===== config.mk =====
export PLATFORM = ihp-sg13g2
export DESIGN_NAME = fetch_stack_core
export DESIGN_NICKNAME = d
export VERILOG_FILES = /design/src/rtl/fetch_stack_core.sv
export SDC_FILE = /design/constraint.sdc
export NUM_CORES = 1
export LEC_CHECK = 0
export BUFFER_PORTS_ARGS = -buffer_cell sg13g2_buf_4
export CORE_MARGIN = 20
export CORE_UTILIZATION = 42
export DETAILED_ROUTE_END_ITERATION = 10
export MAX_ROUTING_LAYER = Metal4
export PLACE_DENSITY = 0.72
export SLEW_MARGIN = 10
export SYNTH_ARGS = -nofsm -noshare
export SYNTH_HDL_FRONTEND = slang
export SYNTH_SLANG_ARGS = --single-unit

===== constraint.sdc =====
create_clock -name clk -period 2.45 [get_ports clk]
set_input_delay 0.1225 -clock clk [delete_from_list [all_inputs] [get_ports clk]]
set_output_delay 0.1225 -clock clk [all_outputs]
set_load 0.1 [all_outputs]

===== src/rtl/fetch_stack_core.sv =====
// -----------------------------------------------------------------------------
// fetch_stack_core
//
// Sequencing datapath of the control unit. It holds the 16-bit instruction
// register (IR), the 9-bit program counter (PC) and a hardware call stack.
// Each stack entry is a return address plus the ALU flags saved with it. The
// micro-sequencer drives the one-hot control strobes every cycle.
//
// Optional feature: when the macro STACK_STATUS_EN is defined, the status
// ports stack_full, stack_empty and stack_err are present. stack_err is a
// sticky error flag.
//
// Strobe semantics: a strobe is sampled on the rising edge of clk. Its effect
// is visible one cycle later. No strobe needs a handshake.
//
// Ports:
//   clk          system clock; all state updates on the rising edge
//   rst          synchronous, active-high reset
//   ir_load      capture ir_in into IR
//   ir_in[15:0]  instruction word from program memory
//   ir_out[15:0] current IR contents
//   pc_load      load PC from the selected source
//                (the stack top for a return instruction, else IR[10:2])
//   pc_inc       increment PC; pc_load wins when both are high
//   pc_en_out    gates the pc_out port only
//   pc_out[8:0]  PC when pc_en_out=1, else 0
//   push_en      push {PC, flags_in}
//   pop_en       pop the top entry
//   flags_in[3:0] flags to save on push
//   stk_pc[8:0]  top-of-stack return address (0 when empty)
//   stk_flags[3:0] top-of-stack saved flags (0 when empty)
//   stack_full / stack_empty / stack_err   (STACK_STATUS_EN only)
// -----------------------------------------------------------------------------
module fetch_stack_core #(
    parameter int STACK_DEPTH = 8
) (
    input  logic        clk,
    input  logic        rst,
    input  logic        ir_load,
    input  logic [15:0] ir_in,
    output logic [15:0] ir_out,
    input  logic        pc_load,
    input  logic        pc_inc,
    input  logic        pc_en_out,
    output logic [8:0]  pc_out,
    input  logic        push_en,
    input  logic        pop_en,
    input  logic [3:0]  flags_in,
    output logic [8:0]  stk_pc,
    output logic [3:0]  stk_flags
`ifdef STACK_STATUS_EN
    ,
    output logic        stack_full,
    output logic        stack_empty,
    output logic        stack_err
`endif
);

    localparam int AW = $clog2(STACK_DEPTH);
    // sp counts entries, so it needs one more bit than the array index.
    localparam logic [AW:0] SP_FULL = (AW+1)'(STACK_DEPTH);
    localparam logic [AW:0] SP_ONE  = (AW+1)'(1);
    localparam logic [4:0]  OP_RET  = 5'b10101;

    logic [15:0]   ir_q;
    logic [8:0]    pc_q, pc_d;
    logic [AW:0]   sp_q, sp_d;
    logic [8:0]    mem_pc    [STACK_DEPTH];
    logic [3:0]    mem_flags [STACK_DEPTH];

    logic          empty_w, full_w;
    logic [AW:0]   sp_m1;
    logic [AW-1:0] top_idx;
    logic [AW-1:0] wr_idx;
    logic          do_push, do_repl, do_pop, wr_en;
    logic [8:0]    pc_src;

    assign empty_w = (sp_q == '0);
    assign full_w  = (sp_q == SP_FULL);
    assign sp_m1   = sp_q - SP_ONE;
    assign top_idx = sp_m1[AW-1:0];

    // Push and pop together replace the top entry in place. On an empty
    // stack there is nothing to replace, so this case becomes a plain push.
    assign do_repl = push_en & pop_en & ~empty_w;
    assign do_push = push_en & ((~pop_en & ~full_w) | (pop_en & empty_w));
    assign do_pop  = pop_en & ~push_en & ~empty_w;
    assign wr_en   = do_push | do_repl;
    assign wr_idx  = do_repl ? top_idx : sp_q[AW-1:0];

    // The top of stack is read combinationally. A pop and a PC load from the
    // stack in the same cycle therefore use the entry being popped.
    assign stk_pc    = empty_w ? 9'h000 : mem_pc[top_idx];
    assign stk_flags = empty_w ? 4'h0   : mem_flags[top_idx];

    // The source mux reads the current IR. An IR load in the same cycle as a
    // PC load does not affect the loaded value.
    assign pc_src = (ir_q[15:11] == OP_RET) ? stk_pc : ir_q[10:2];

    always_comb begin
        pc_d = pc_q;
        if (pc_load) begin
            pc_d = pc_src;
        end else if (pc_inc) begin
            pc_d = pc_q + 9'd1;
        end
    end

    always_comb begin
        sp_d = sp_q;
        if (do_push) begin
            sp_d = sp_q + SP_ONE;
        end else if (do_pop) begin
            sp_d = sp_m1;
        end
    end

    always_ff @(posedge clk) begin
        if (rst) begin
            ir_q <= 16'h0000;
            pc_q <= 9'h000;
            sp_q <= '0;
        end else begin
            if (ir_load) begin
                ir_q <= ir_in;
            end
            pc_q <= pc_d;
            sp_q <= sp_d;
        end
    end

    // Storage needs no reset: entries at or above sp are never observed.
    // A push stores the PC value from before this cycle's update.
    always_ff @(posedge clk) begin
        if (!rst && wr_en) begin
            mem_pc[wr_idx]    <= pc_q;
            mem_flags[wr_idx] <= flags_in;
        end
    end

    assign ir_out = ir_q;
    assign pc_out = pc_en_out ? pc_q : 9'h000;

`ifdef STACK_STATUS_EN
    logic stack_err_q;

    // Sticky error flag. It is set by a lone push while full or a lone pop
    // while empty. A push+pop pair is never an error. Only rst clears it.
    always_ff @(posedge clk) begin
        if (rst) begin
            stack_err_q <= 1'b0;
        end else if ((push_en & ~pop_en & full_w) | (pop_en & ~push_en & empty_w)) begin
            stack_err_q <= 1'b1;
        end
    end

    assign stack_full  = full_w;
    assign stack_empty = empty_w;
    assign stack_err   = stack_err_q;
`endif

endmodule


## Word level (Yosys, flattened, before mapping)

Memory sizes are Yosys's and may differ from the RTL's.
Cells that the tools add are included.

| operators by class | value |
|---|---|
| reduce and logical (&&, ||, !) cells | 5 |
| bitwise logic cells | 13 |
| eq/ne operators | 2 |
| muxes and demuxes | 11 |
| $add $sub $neg | 3 |

Operators by type and width:

| cell | number |
|---|---|
| $mux 9 | 5 |
| $mux 4 | 3 |
| $add 9x1->9 const B | 1 |
| $and 1x1->1 | 7 |
| $eq 5x5->1 const B | 1 |
| $add 4x1->4 const B | 1 |
| $eq 4x4->1 const B | 1 |
| $logic_not 4->1 | 1 |
| $not 1->1 | 4 |
| $reduce_bool 2->1 | 2 |
| $sub 4x1->4 const B | 1 |
| $mux 3 | 1 |
| $mux 1 | 2 |
| $or 1x1->1 | 2 |
| $logic_and 1x1->1 | 1 |
| $logic_not 1->1 | 1 |

| storage, ports and cells | value |
|---|---|
| output and inout bits | 38 |
| bits in registers | 29 |
| RAM bits | 104 |
| input bits | 28 |
| logic and storage cells | 39 |
| memories kept | 2 |

Memories:

| memory | depth | width | rd ports | clocked after Yosys merged registers in | wr ports | line | RTL |
|---|---|---|---|---|---|---|---|
| mem_pc | 8 | 9 | 1 | 0 | 1 | 68 | `logic [8:0] mem_pc [STACK_DEPTH];` |
| mem_flags | 8 | 4 | 1 | 0 | 1 | 69 | `logic [3:0] mem_flags [STACK_DEPTH];` |

## Logic depth before layout (Yosys ltp)

Gate-level depths: netlist of run 1.

| depth | value |
|---|---|
| word-level depth | 9 |
| mapped depth | 8 |
| gate-level depth less buffers | 5 |

## Worst setup path before layout of run 1

OpenSTA, ideal clock, no wires.

| timing path | value |
|---|---|
| path kind | reg-to-output |
| start | register sp_q[1] |
| end | output port stk_pc[6] |
| slack | 940 ps |
| buffers on the path | 2 |
| data required time | 2328 ps |
| stages on the path, launching flop included | 6 |
| arrival time | 1388 ps |
| cells stage by stage | dfrbpq_1 -> buf_4 -> buf_2 -> mux4_1 -> nand2_1 -> nand3_1 |

| between the ends | value |
|---|---|
| word-level cells in the longest chain between the ends | 3 |
| elaborated cells between the ends (all ways) | 4 |
| classes of those cells | 1 x add/sub; 1 x mux; 1 x reduce/logical; 1 x memory |

Ends and longest elaborated chain:

| item | line | RTL |
|---|---|---|
| from (decl) | 67 | `logic [AW:0] sp_q, sp_d;` |
| from (signal assigned) | 128 | `sp_q <= sp_d;` |
| $sub 4x1->4 | 80 | `assign sp_m1 = sp_q - SP_ONE;` |
| $mem_v2 8x9 | - |  |
| $mux 9 * | 93 | `assign stk_pc = empty_w ? 9'h000 : mem_pc[top_idx];` |
| to (decl) | 49 | `output logic [8:0] stk_pc,` |

Mark *: on every way between the ends. The rest lies on a longest branch, timed or not.

## Final worst setup path of run 1

| timing path | value |
|---|---|
| start | register sp_q[1] |
| end | output port stk_flags[3] |

| between the ends | value |
|---|---|
| word-level cells in the longest chain between the ends | 3 |
| elaborated cells between the ends (all ways) | 4 |
| classes of those cells | 1 x add/sub; 1 x mux; 1 x reduce/logical; 1 x memory |

Ends and longest elaborated chain:

| item | line | RTL |
|---|---|---|
| $sub 4x1->4 | 80 |  |
| $mem_v2 8x4 | - |  |
| $mux 4 * | 94 | `assign stk_flags = empty_w ? 4'h0 : mem_flags[top_idx];` |
| to (decl) | 50 | `output logic [3:0] stk_flags` |

Marked as above.

==> impl_metrics.yaml, run 1 <==
clock_network:
  cts.htree.levels: 5
  clk_pin_slew_ns: 0.02
  clk_latency_ns: 0.37
  clock-sinks: 133
  cts_setup_buffers: 0
  ctsLongestPathBuffers: 3
  cts_root_buf: "buf_8"
  postCtsHoldBufs: 25
  cts_made_buffers: 49
  cts_tree: "built"
  ctsResizeCount: 0
sta:
  max_clock_freq_mhz: 498
  min_period_over_period: 0.819
  drv_fanout: 1
  layout_min_cycle_time_ns: 2.01
  rsz0062_at_grt: "no"
  finClkSkew_ns: 0.00797
  slew_headroom: 0.830
  worst_pin_slew_ns: 0.427
  timing.final.ws_setup_ns: 0.443
  hold_viol_final: 0
  setup_violations: 0
  finalMaxSlewViolations: 0
  finalSetupTns_ns: 0
status:
  violations: "fanout limit"
  status: "finished with violations"
critical_path:
  crit_chain: "buf_1 > buf_1 > buf_1 > mux4_1 > mux2_1 > buf_4"
  critPathCaptureType: "output port"
  cpMaxStageDelayCell: "mux4_1"
  crit_fanout: 8
  critical_path_arrival_ns: 1.88
  cp_data_required_time_ns: 2.33
  crit_type: "reg2out"
  crit_path_start_kind: "register"
  r2r_slack_ns: 0.72
  crit_path_max_incr_delay_ns: 0.28
  crit_top_cell: "buf_1"
cells_and_area:
  fin_nets: 898
  n_antenna_cell: 0
  drive_above_1_share: 0.145
  stdcell_area_um2: 16000
  final-seq-area_um2: 6520
  final_core_util: 0.560
  area_delta_synth_final_pct: 29.1
  multi_input_area_um2: 5120
  fillCellCount: 1461
global_routing:
  antenna_found_initial: 0
  grt_pass1_wl_mm: 36.6
  grt_pass1_vias: 5300
  grt_start_max_net_pins: 17
  gr-usage-all-layers: 0.0992
  overflow: 0
power:
  p_sw_uw: 1180
  combPwrFrac: 0.088
  seqPwrFrac: 0.493
  power_density_nw_per_um2: 409
  internal-power_uw: 5350
  pwr-share-clk: 0.419
  power.leakage_uw: 0.910
  total_power_uw: 6530
  ir_worst_vdd_mv: 5.21
  power.share.switching: 0.181
floorplan:
  dieArea_um2: 44800
  die_w_um: 212
  rows: 44
  ioPinCount: 66
  core_area_um2: 28500
  start_util: 0.434
  fp.dieH_um: 212
  tapcell.inserted: 0
flow_run:
  cap_viol_max_count: 0
synthesis:
  synth_comb_area_leader: "multiplexers"
  syn-instance-count: 599
  yosysSeqAreaShare: 0.527
  synth_cell_types: 37
  synthMuxAreaShare: 0.216
  synth-simple-area-share: 0.124
  synth_seq_cells: 133
  syn_avg_cell_area_um2: 20.6
  syn_area_um2: 12400
  synth-compound-area-share: 0.0641
  yosysWarnings: 1
  synth_xor_area_frac: 0.00940
drt:
  num_vias: 4946
  wl_per_cell_um: 26.8
  routed_via_density: 5.67
  drt_iter0_markers: 291
  drc: 0
  antenna_left: 0
  wl_mm: 23.4
  first_pass_iters: 4
placed_design:
  place.gp.congestion: 0.598
  dp_hpwl_mm: 17.1
  placed_cell_area_um2: 14000
  pre_cts_slack_ns: 0.724
  port_buffers: 65
hold_path:
  hold_class: "in2reg"
-- worst paths after layout --
path,from,end,cells past startpoint
max,sp_q[1],stk_flags[3],6
min,pc_inc,pc_q[7],3
max reg2reg,sp_q[0],mem_pc[0][0],7
min reg2reg,mem_pc[2][7],mem_pc[2][7],1
-- power groups by stage --
stage	combinational, uW	sequential (uW)	clock (uW)
floorplan	388	3260	0
global placement	540	3240	0
detailed placement	546	3240	0
CTS	575	3220	2760
global route	620	3230	2860
finish	578	3220	2730
-- through the flow --
stage | hold WS (ns) | cells
after floorplan | 0.228 | 731
after global routing | 0.0644 | 873
final | 0.0470 | 873
after CTS | 0.0265 | 873
after detailed placement | 0.289 | 794
after global placement | 0.287 | 794
-- cells in the final DEF, fill, tap and decap left out, types with 3 or more instances in the layout --
cell type / n
nand3_1: 13
buf_16: 16
dfrbpq_1: 133
inv_1: 17
nor2b_1: 11
a221oi_1: 10
mux4_1: 12
nor2_1: 25
dlygate4sd3_1: 25
nor3_1: 16
buf_4: 65
a22oi_1: 7
buf_8: 33
o21ai_1: 20
or2_1: 3
nor4_1: 4
buf_1: 54
and2_1: 17
mux2_1: 122
or3_1: 3
nand2b_1: 32
a21oi_1: 40
nor2b_2: 3
xor2_1: 3
nand2_1: 33
nand4_1: 5
tiehi: 133
nand2_2: 4
xnor2_1: 5
-- sequential cells by signal, indices dropped and copies added (netlist names) --
register / flops
mem_flags: 32
sp_q: 4
pc_q: 9
mem_pc: 72
ir_out: 16
-- Yosys cell counts, drive strengths merged --
cell	n	area [um^2]
a21o	1	12.7
a21oi	41	377
a221oi	10	145
a22oi	7	75.9
and2	17	154
and3	2	25.4
buf	57	648
dfrbpq	133	6520
inv	13	72.6
mux2	122	2210
mux4	12	457
nand2	37	283
nand2b	33	305
nand3	13	118
nand3b	1	12.7
nand4	5	54.4
nor2	26	192
nor2b	14	138
nor3	16	145
nor4	4	43.5
o21ai	20	181
or2	3	27.2
or3	3	38.1
tiehi	1	7.26
xnor2	5	72.6
xor2	3	43.5
-- worst max-delay path, delay by kind of cell, from the launching register on --
kind | cells | cell delay, ns
buffers and inverters | 4 | 0.90
muxes | 2 | 0.40
DFF | 1 | 0.21
-- per-layer routing --
| metal | track usage | routed length (um) | up-vias |
|---|---|---|---|
| Metal5 | - | 0 | - |
| Metal3 | 0.110 | 9790 | 74 |
| Metal2 | 0.184 | 13100 | 2246 |
| Metal1 | - | - | 2626 |
| Metal4 | 0.00109 | 448 | 0 |
-- final cells by class --
type,count,share of cell area
multi-input cells,395,0.321
tie cells,133,0.0605
repair buffers,145,0.110
clock buffers,49,0.0943
clock inverters,5,0.00171
inverters,13,0.00455
flip-flops and latches,133,0.408
-- logic make-up after synthesis --
logic type                after synthesis
and+or+nand+nor                       174
AOI/OAI and AO/OA                      79
DFF                                   133
other                                   1
buffers and inverters                  70
xor gates and xnor gates                8
muxes                                 134
No activity file was read; power rests on OpenSTA's default activity.
==> run 2: changes to the inputs <==
==> constraint.sdc (replaced) <==
create_clock -name clk -period 1.97 [get_ports clk]
set_input_delay 0.0985 -clock clk [delete_from_list [all_inputs] [get_ports clk]]
set_output_delay 0.0985 -clock clk [all_outputs]
set_load 0.1 [all_outputs]
==> run 2 against run 1 <==
Effect of this change: the flow still finishes with violations (fanout limit); die area stayed put; cell count is 0.11% higher; sequential share of layout area decreased by 0.21 points; register-to-register slack got worse by 0.33 ns; worst setup slack got worse by 0.33 ns; power increased by 24%; critical path depth up 1; critical endpoint is now stk_pc[0].
==> impl_metrics.yaml, run 2 (synthesized netlist as in run 1, its figures left out) <==
critical_path:
  crit_path_start_kind: "register"
  critPathCaptureType: "output port"
  critical_path_arrival_ns: 1.76
  rr_worst_depth: 7
  cp.depth: 7
  critical_path.top_delay_family: "buffers and inverters"
  crit_type: "reg2out"
  cpMaxStageDelayCell: "mux4_1"
  crit_fanout: 8
  cp_data_required_time_ns: 1.87
  crit_path_max_incr_delay_ns: 0.26
  crit_chain: "buf_1 > buf_2 > mux4_1 > and2_1 > a21oi_1 > inv_1 > buf_4"
  critical_path_buf_inv_count: 4
drt:
  antenna_left: 0
  first_pass_iters: 4
  wl_metal4_um: 816
  wl_mm: 23.5
  routed_via_density: 5.78
  route.metal3.wl_mm: 10.2
  drt_iter0_markers: 176
  wl_metal2_mm: 12.5
  wl_per_cell_um: 26.9
  drc: 0
  num_vias: 5049
status:
  violations: "fanout limit"
  status: "finished with violations"
sta:
  hold_viol_final: 0
  rsz0062_at_grt: "no"
  max_clock_freq_mhz: 540
  worst_pin_slew_ns: 0.377
  setup_violations: 0
  finalSetupTns_ns: 0
  slew_headroom: 0.850
  finClkSkew_ns: 0.0151
  finalMaxSlewViolations: 0
  layout_min_cycle_time_ns: 1.85
  timing.final.ws_setup_ns: 0.116
  min_period_over_period: 0.941
  drv_fanout: 1
clock_network:
  cts_root_buf: "buf_8"
  clk_latency_ns: 0.37
  cts_setup_buffers: 0
  clk_pin_slew_ns: 0.02
  cts.htree.levels: 5
  clock-sinks: 133
  cts_tree: "built"
  ctsLongestPathBuffers: 3
  cts_made_buffers: 49
cells_and_area:
  n_antenna_cell: 0
  drive_above_1_share: 0.161
  fin_nets: 899
  final_core_util: 0.563
  fillCellCount: 1448
  regMostFlops: "mem_pc"
  largest_reg_flops: 72
  stdcell_area_um2: 16000
  mostFrequentLayoutCells: "133 x dfrbpq_1, 133 x tiehi, 122 x mux2_1"
  area_delta_synth_final_pct: 29.7
hold_path:
  holdPathStages: 3
  hold_class: "in2reg"
power:
  power.leakage_uw: 0.906
  ir_worst_vdd_mv: 4.48
  power_density_nw_per_um2: 506
  total_power_uw: 8110
floorplan:
  dieArea_um2: 44800
  die_w_um: 212
  tapcell.inserted: 0
  start_util: 0.434
  core_area_um2: 28500
  fp.dieH_um: 212
  rows: 44
  ioPinCount: 66
global_routing:
  grt_pass1_vias: 5361
  antenna_found_initial: 0
  overflow: 0
  gr-usage-all-layers: 0.0994
  grt_pass1_wl_mm: 36.7
  grt_start_max_net_pins: 17
placed_design:
  placed_cell_area_um2: 14100
  dp_hpwl_mm: 17.2
  pre_cts_slack_ns: 0.414
  port_buffers: 65
  place.gp.congestion: 0.599
flow_run:
  cap_viol_max_count: 0
==> run 2: cell count changes in the layout (fill, tap and decap cells not counted), sizes merged <==
cell         delta
dlygate4sd3     +1
==> run 2: final cells by class <==
cell class	count	area [um^2]	area share
clock buffers	49	1500	0.0938
clock inverters	5	27.2	0.00170
inverters	13	72.6	0.00453
multi-input cells	395	5120	0.319
flip-flops and latches	133	6520	0.406
tie cells	133	965	0.0602
repair buffers	146	1830	0.114
==> run 2: where the power goes <==
part,switching (uW),internal [uW]
combinational,396,323
clock,977,2410
sequential,79.7,3920
==> run 2: final timing paths <==
path	slack, ns	start	end
worst min-delay path	0.02	pc_inc	pc_q[7]
worst min register to register	0.31	mem_flags[2][0]	mem_flags[2][0]
worst max-delay path	0.12	sp_q[1]	stk_pc[0]
worst max register to register	0.39	sp_q[0]	mem_pc[6][1]
==> run 2: through the flow <==
| stage | hold slack [ns] | cells |
|---|---|---|
| after floorplan | 0.204 | 731 |
| after global placement | 0.267 | 794 |
| after detailed placement | 0.268 | 794 |
| after CTS | 0.0188 | 874 |
| after global routing | 0.0190 | 874 |
| final | 0.0230 | 874 |
==> run 2: repair_timing <==
item,4_1_cts,5_1_grt
endpoints found under the hold margin,49,0
endpoints found under the setup margin,0,9
hold buffers,26,0
resized for setup,0,8
==> run 2: worst reg2reg max path, stage delays in order, from the launching register on <==
cell and delay [ns]:
dfrbpq_1 0.23, buf_1 0.16, inv_1 0.12, a21o_1 0.12, nor2b_2 0.16, and3_1 0.34
buf_8 0.16, mux2_1 0.15
==> run 2: routing by layer <==
| metal | track usage | share of wire | up-vias |
|---|---|---|---|
| Metal1 | - | - | 2625 |
| Metal2 | 0.180 | 0.53 | 2320 |
| Metal3 | 0.112 | 0.43 | 104 |
| Metal4 | 0.00208 | 0.035 | 0 |
| Metal5 | - | 0 | - |
==> run 3: changes to the inputs <==
--- a/config.mk
+++ b/config.mk
@@ -5,8 +5,9 @@
 export SDC_FILE = /design/constraint.sdc
 export NUM_CORES = 1
 export LEC_CHECK = 0
+export ABC_AREA = 1
+export ABC_CLOCK_PERIOD_IN_PS = 1970
 export BUFFER_PORTS_ARGS = -buffer_cell sg13g2_buf_4
-export CORE_MARGIN = 20
 export CORE_UTILIZATION = 42
 export DETAILED_ROUTE_END_ITERATION = 10
 export MAX_ROUTING_LAYER = Metal4
==> run 3 against run 2 <==
Effect of this change: the run still ends with fanout limit unresolved; die area is 0.97% lower; global-route usage is 2.0 points higher; sequential power rose by 30%.
==> impl_metrics.yaml, run 3 <==
power:
  power.leakage_uw: 0.955
  power_density_nw_per_um2: 757
  total_power_uw: 12900
  ir_worst_vdd_mv: 14.6
synthesis:
  synth_xor_area_frac: 0.00673
  synthFlopType: "dfrbpq_1"
  synth_seq_cells: 133
  syn_avg_cell_area_um2: 14.6
  syn_area_um2: 12900
  synth_cell_types: 29
  synth_comb_area_leader: "simple AND/OR/NAND/NOR gates"
  synth-compound-area-share: 0.109
  yosysTopAreaCell: "dfrbpq_1"
  syn-instance-count: 885
  synth_top_area_frac: 0.504
  yosysSeqAreaShare: 0.504
  synthMuxAreaShare: 0
  synth_area_leaders: "dfrbpq_1 50%, nand2_1 15%, nand3_1 8.6%"
  yosysWarnings: 1
  synth-simple-area-share: 0.298
  synth_commonest_cells: "275 x nand2_1, 133 x dfrbpq_1, 123 x nand3_1, 62 x a21oi_1, 54 x inv_1"
  yosysMostFrequentCell: "nand2_1"
drt:
  wl_mm: 28.6
  wl_per_cell_um: 24.1
  num_vias: 6634
  routed_via_density: 5.58
  drc: 0
  drt_iter0_markers: 371
  antenna_left: 0
  first_pass_iters: 5
clock_network:
  cts_tree: "built"
  clk_pin_slew_ns: 0.03
  clock-sinks: 133
  cts_root_buf: "buf_8"
  cts.htree.levels: 5
  ctsLongestPathBuffers: 3
  clk_latency_ns: 0.37
  cts_made_buffers: 49
sta:
  layout_min_cycle_time_ns: 1.83
  slew_headroom: 0.896
  worst_pin_slew_ns: 0.261
  min_period_over_period: 0.930
  finalSetupTns_ns: 0
  hold_viol_final: 0
  setup_violations: 0
  drv_fanout: 1
  max_clock_freq_mhz: 546
  finalMaxSlewViolations: 0
  finClkSkew_ns: 0.00763
  hold_ws_ns: 0.0307
  timing.final.ws_setup_ns: 0.138
cells_and_area:
  fin_nets: 1213
  area_delta_synth_final_pct: 31.2
  regMostFlops: "mem_pc"
  final_common_cell: "nand2_1"
  n_antenna_cell: 0
  mostFrequentLayoutCells: "274 x nand2_1, 133 x dfrbpq_1, 133 x tiehi"
  drive_above_1_share: 0.162
  largest_reg_flops: 72
critical_path:
  critical_path_buf_inv_count: 4
  worst_r2r_endpoint: "mem_flags[4][2]"
  crit_chain: "nor2_2 > nand2_2 > nor2_2 > inv_2 > buf_1 > o21ai_1 > nand2_2 > nand2_1 > nand2_2 > nor2b_2 > buf_8 > nand2_2 > buf_2 > nand2_1 > nand2_1"
  rr_worst_depth: 15
  crit_path_start_kind: "register"
  crit_type: "reg2reg"
  crit_path_max_incr_delay_ns: 0.23
  timing.rr.start: "sp_q[0]"
  cp_data_required_time_ns: 2.22
  crit_fanout: 8
  critical_path.top_delay_family: "simple AND/OR/NAND/NOR gates"
  crit_top_cell: "nand2_2"
  r2r_slack_ns: 0.14
  cpMaxStageDelayCell: "dfrbpq_1"
  critPathCaptureType: "register"
  critical_path_arrival_ns: 2.08
floorplan:
  ioPinCount: 66
  dieArea_um2: 44300
  die_w_um: 211
  start_util: 0.425
  core_area_um2: 30500
  tapcell.inserted: 0
  fp.dieH_um: 211
  rows: 46
status:
  status: "finished with violations"
  violations: "fanout limit"
placed_design:
  dp_hpwl_mm: 21.4
  place.gp.congestion: 0.610
  pre_cts_slack_ns: 0.117
  port_buffers: 65
global_routing:
  grt_pass1_vias: 6692
  gr-usage-all-layers: 0.120
  overflow: 0
  grt_pass1_wl_mm: 44.5
  antenna_found_initial: 0
  grt_start_max_net_pins: 17
hold_path:
  min-delay-start: "push_en"
  holdPathStages: 4
  hold_path_end: "sp_q[2]"
  hold_class: "in2reg"
flow_run:
  cap_viol_max_count: 0
run 3: changes by cell type in the layout (fill, tap and decap cells not counted), sizes merged, moves of 25 or more:
cell	change
nand2	+270
nand2b	-25
inv	+44
buf	+44
nand3	+110
mux2	-122
o21ai	+29
run 3: how the worst max path moves through the flow:
stage,slack (ns),depth (start not counted),start,to
floorplan,-0.006,10,sp_q[1],stk_flags[3]
global placement,0.1,12,sp_q[1],pc_q[4]
detailed placement,0.12,11,sp_q[0],mem_pc[5][0]
CTS,0.008,11,sp_q[0],stk_pc[3]
global route,-0.0005,9,sp_q[0],stk_pc[5]
finish,0.14,15,sp_q[0],mem_flags[4][2]
run 3: worst register-to-register path, delay by kind of cell (launching register included):
kind | cells | stage delay, ns
buffers and inverters | 4 | 0.50
AO/OA/AOI/OAI | 1 | 0.10
AND/OR/NAND/NOR | 10 | 0.89
flip-flops | 1 | 0.23
run 3: cell families (layout without fill, tap and decap cells):
| logic type | Yosys count | after routing |
|---|---|---|
| simple gates | 472 | 472 |
| xor+xnor | 6 | 6 |
| other cells | 1 | 133 |
| buf+inv | 129 | 300 |
| flops | 133 | 133 |
| compound gates | 144 | 144 |
run 3: timing repair:
action / CTS / global route
hold endpoints to repair: 50 / 0
gates resized for setup: 10 / 22
hold buffers: 25 / 0
pin swaps: 1 / 5
endpoints found under the setup margin: 13 / 95
setup buffers: 0 / 5
run 3: layout make-up:
cell class | count | area (um^2)
fillers | 1676 | 13500
flip-flops and latches | 133 | 6520
multi-input cells | 622 | 5370
repair buffers | 189 | 2280
clock buffers | 49 | 1500
tie cells | 133 | 965
inverters | 57 | 321
clock inverters | 5 | 27.2
run 3: power by group:
| group | switching [uW] | internal (uW) |
|---|---|---|
| clock | 1010 | 2410 |
| combinational | 2850 | 1380 |
| sequential | 333 | 4870 |
| total | 4200 | 8660 |
run 3: metrics by stage:
stage	instances	utilization	cell area [um^2]
global placement	1105	0.488	14900
global route	1188	0.557	17000
detailed placement	1105	0.488	14900
finish	1188	0.557	17000
CTS	1183	0.553	16800
floorplan	1017	-	13900
run 3: layer usage:
| layer | track usage | wire length (um) | up-vias |
|---|---|---|---|
| Metal1 | - | - | 3481 |
| Metal2 | 0.219 | 15400 | 2995 |
| Metal3 | 0.133 | 12200 | 158 |
| Metal4 | 0.00200 | 1010 | 0 |
| Metal5 | - | 0 | - |
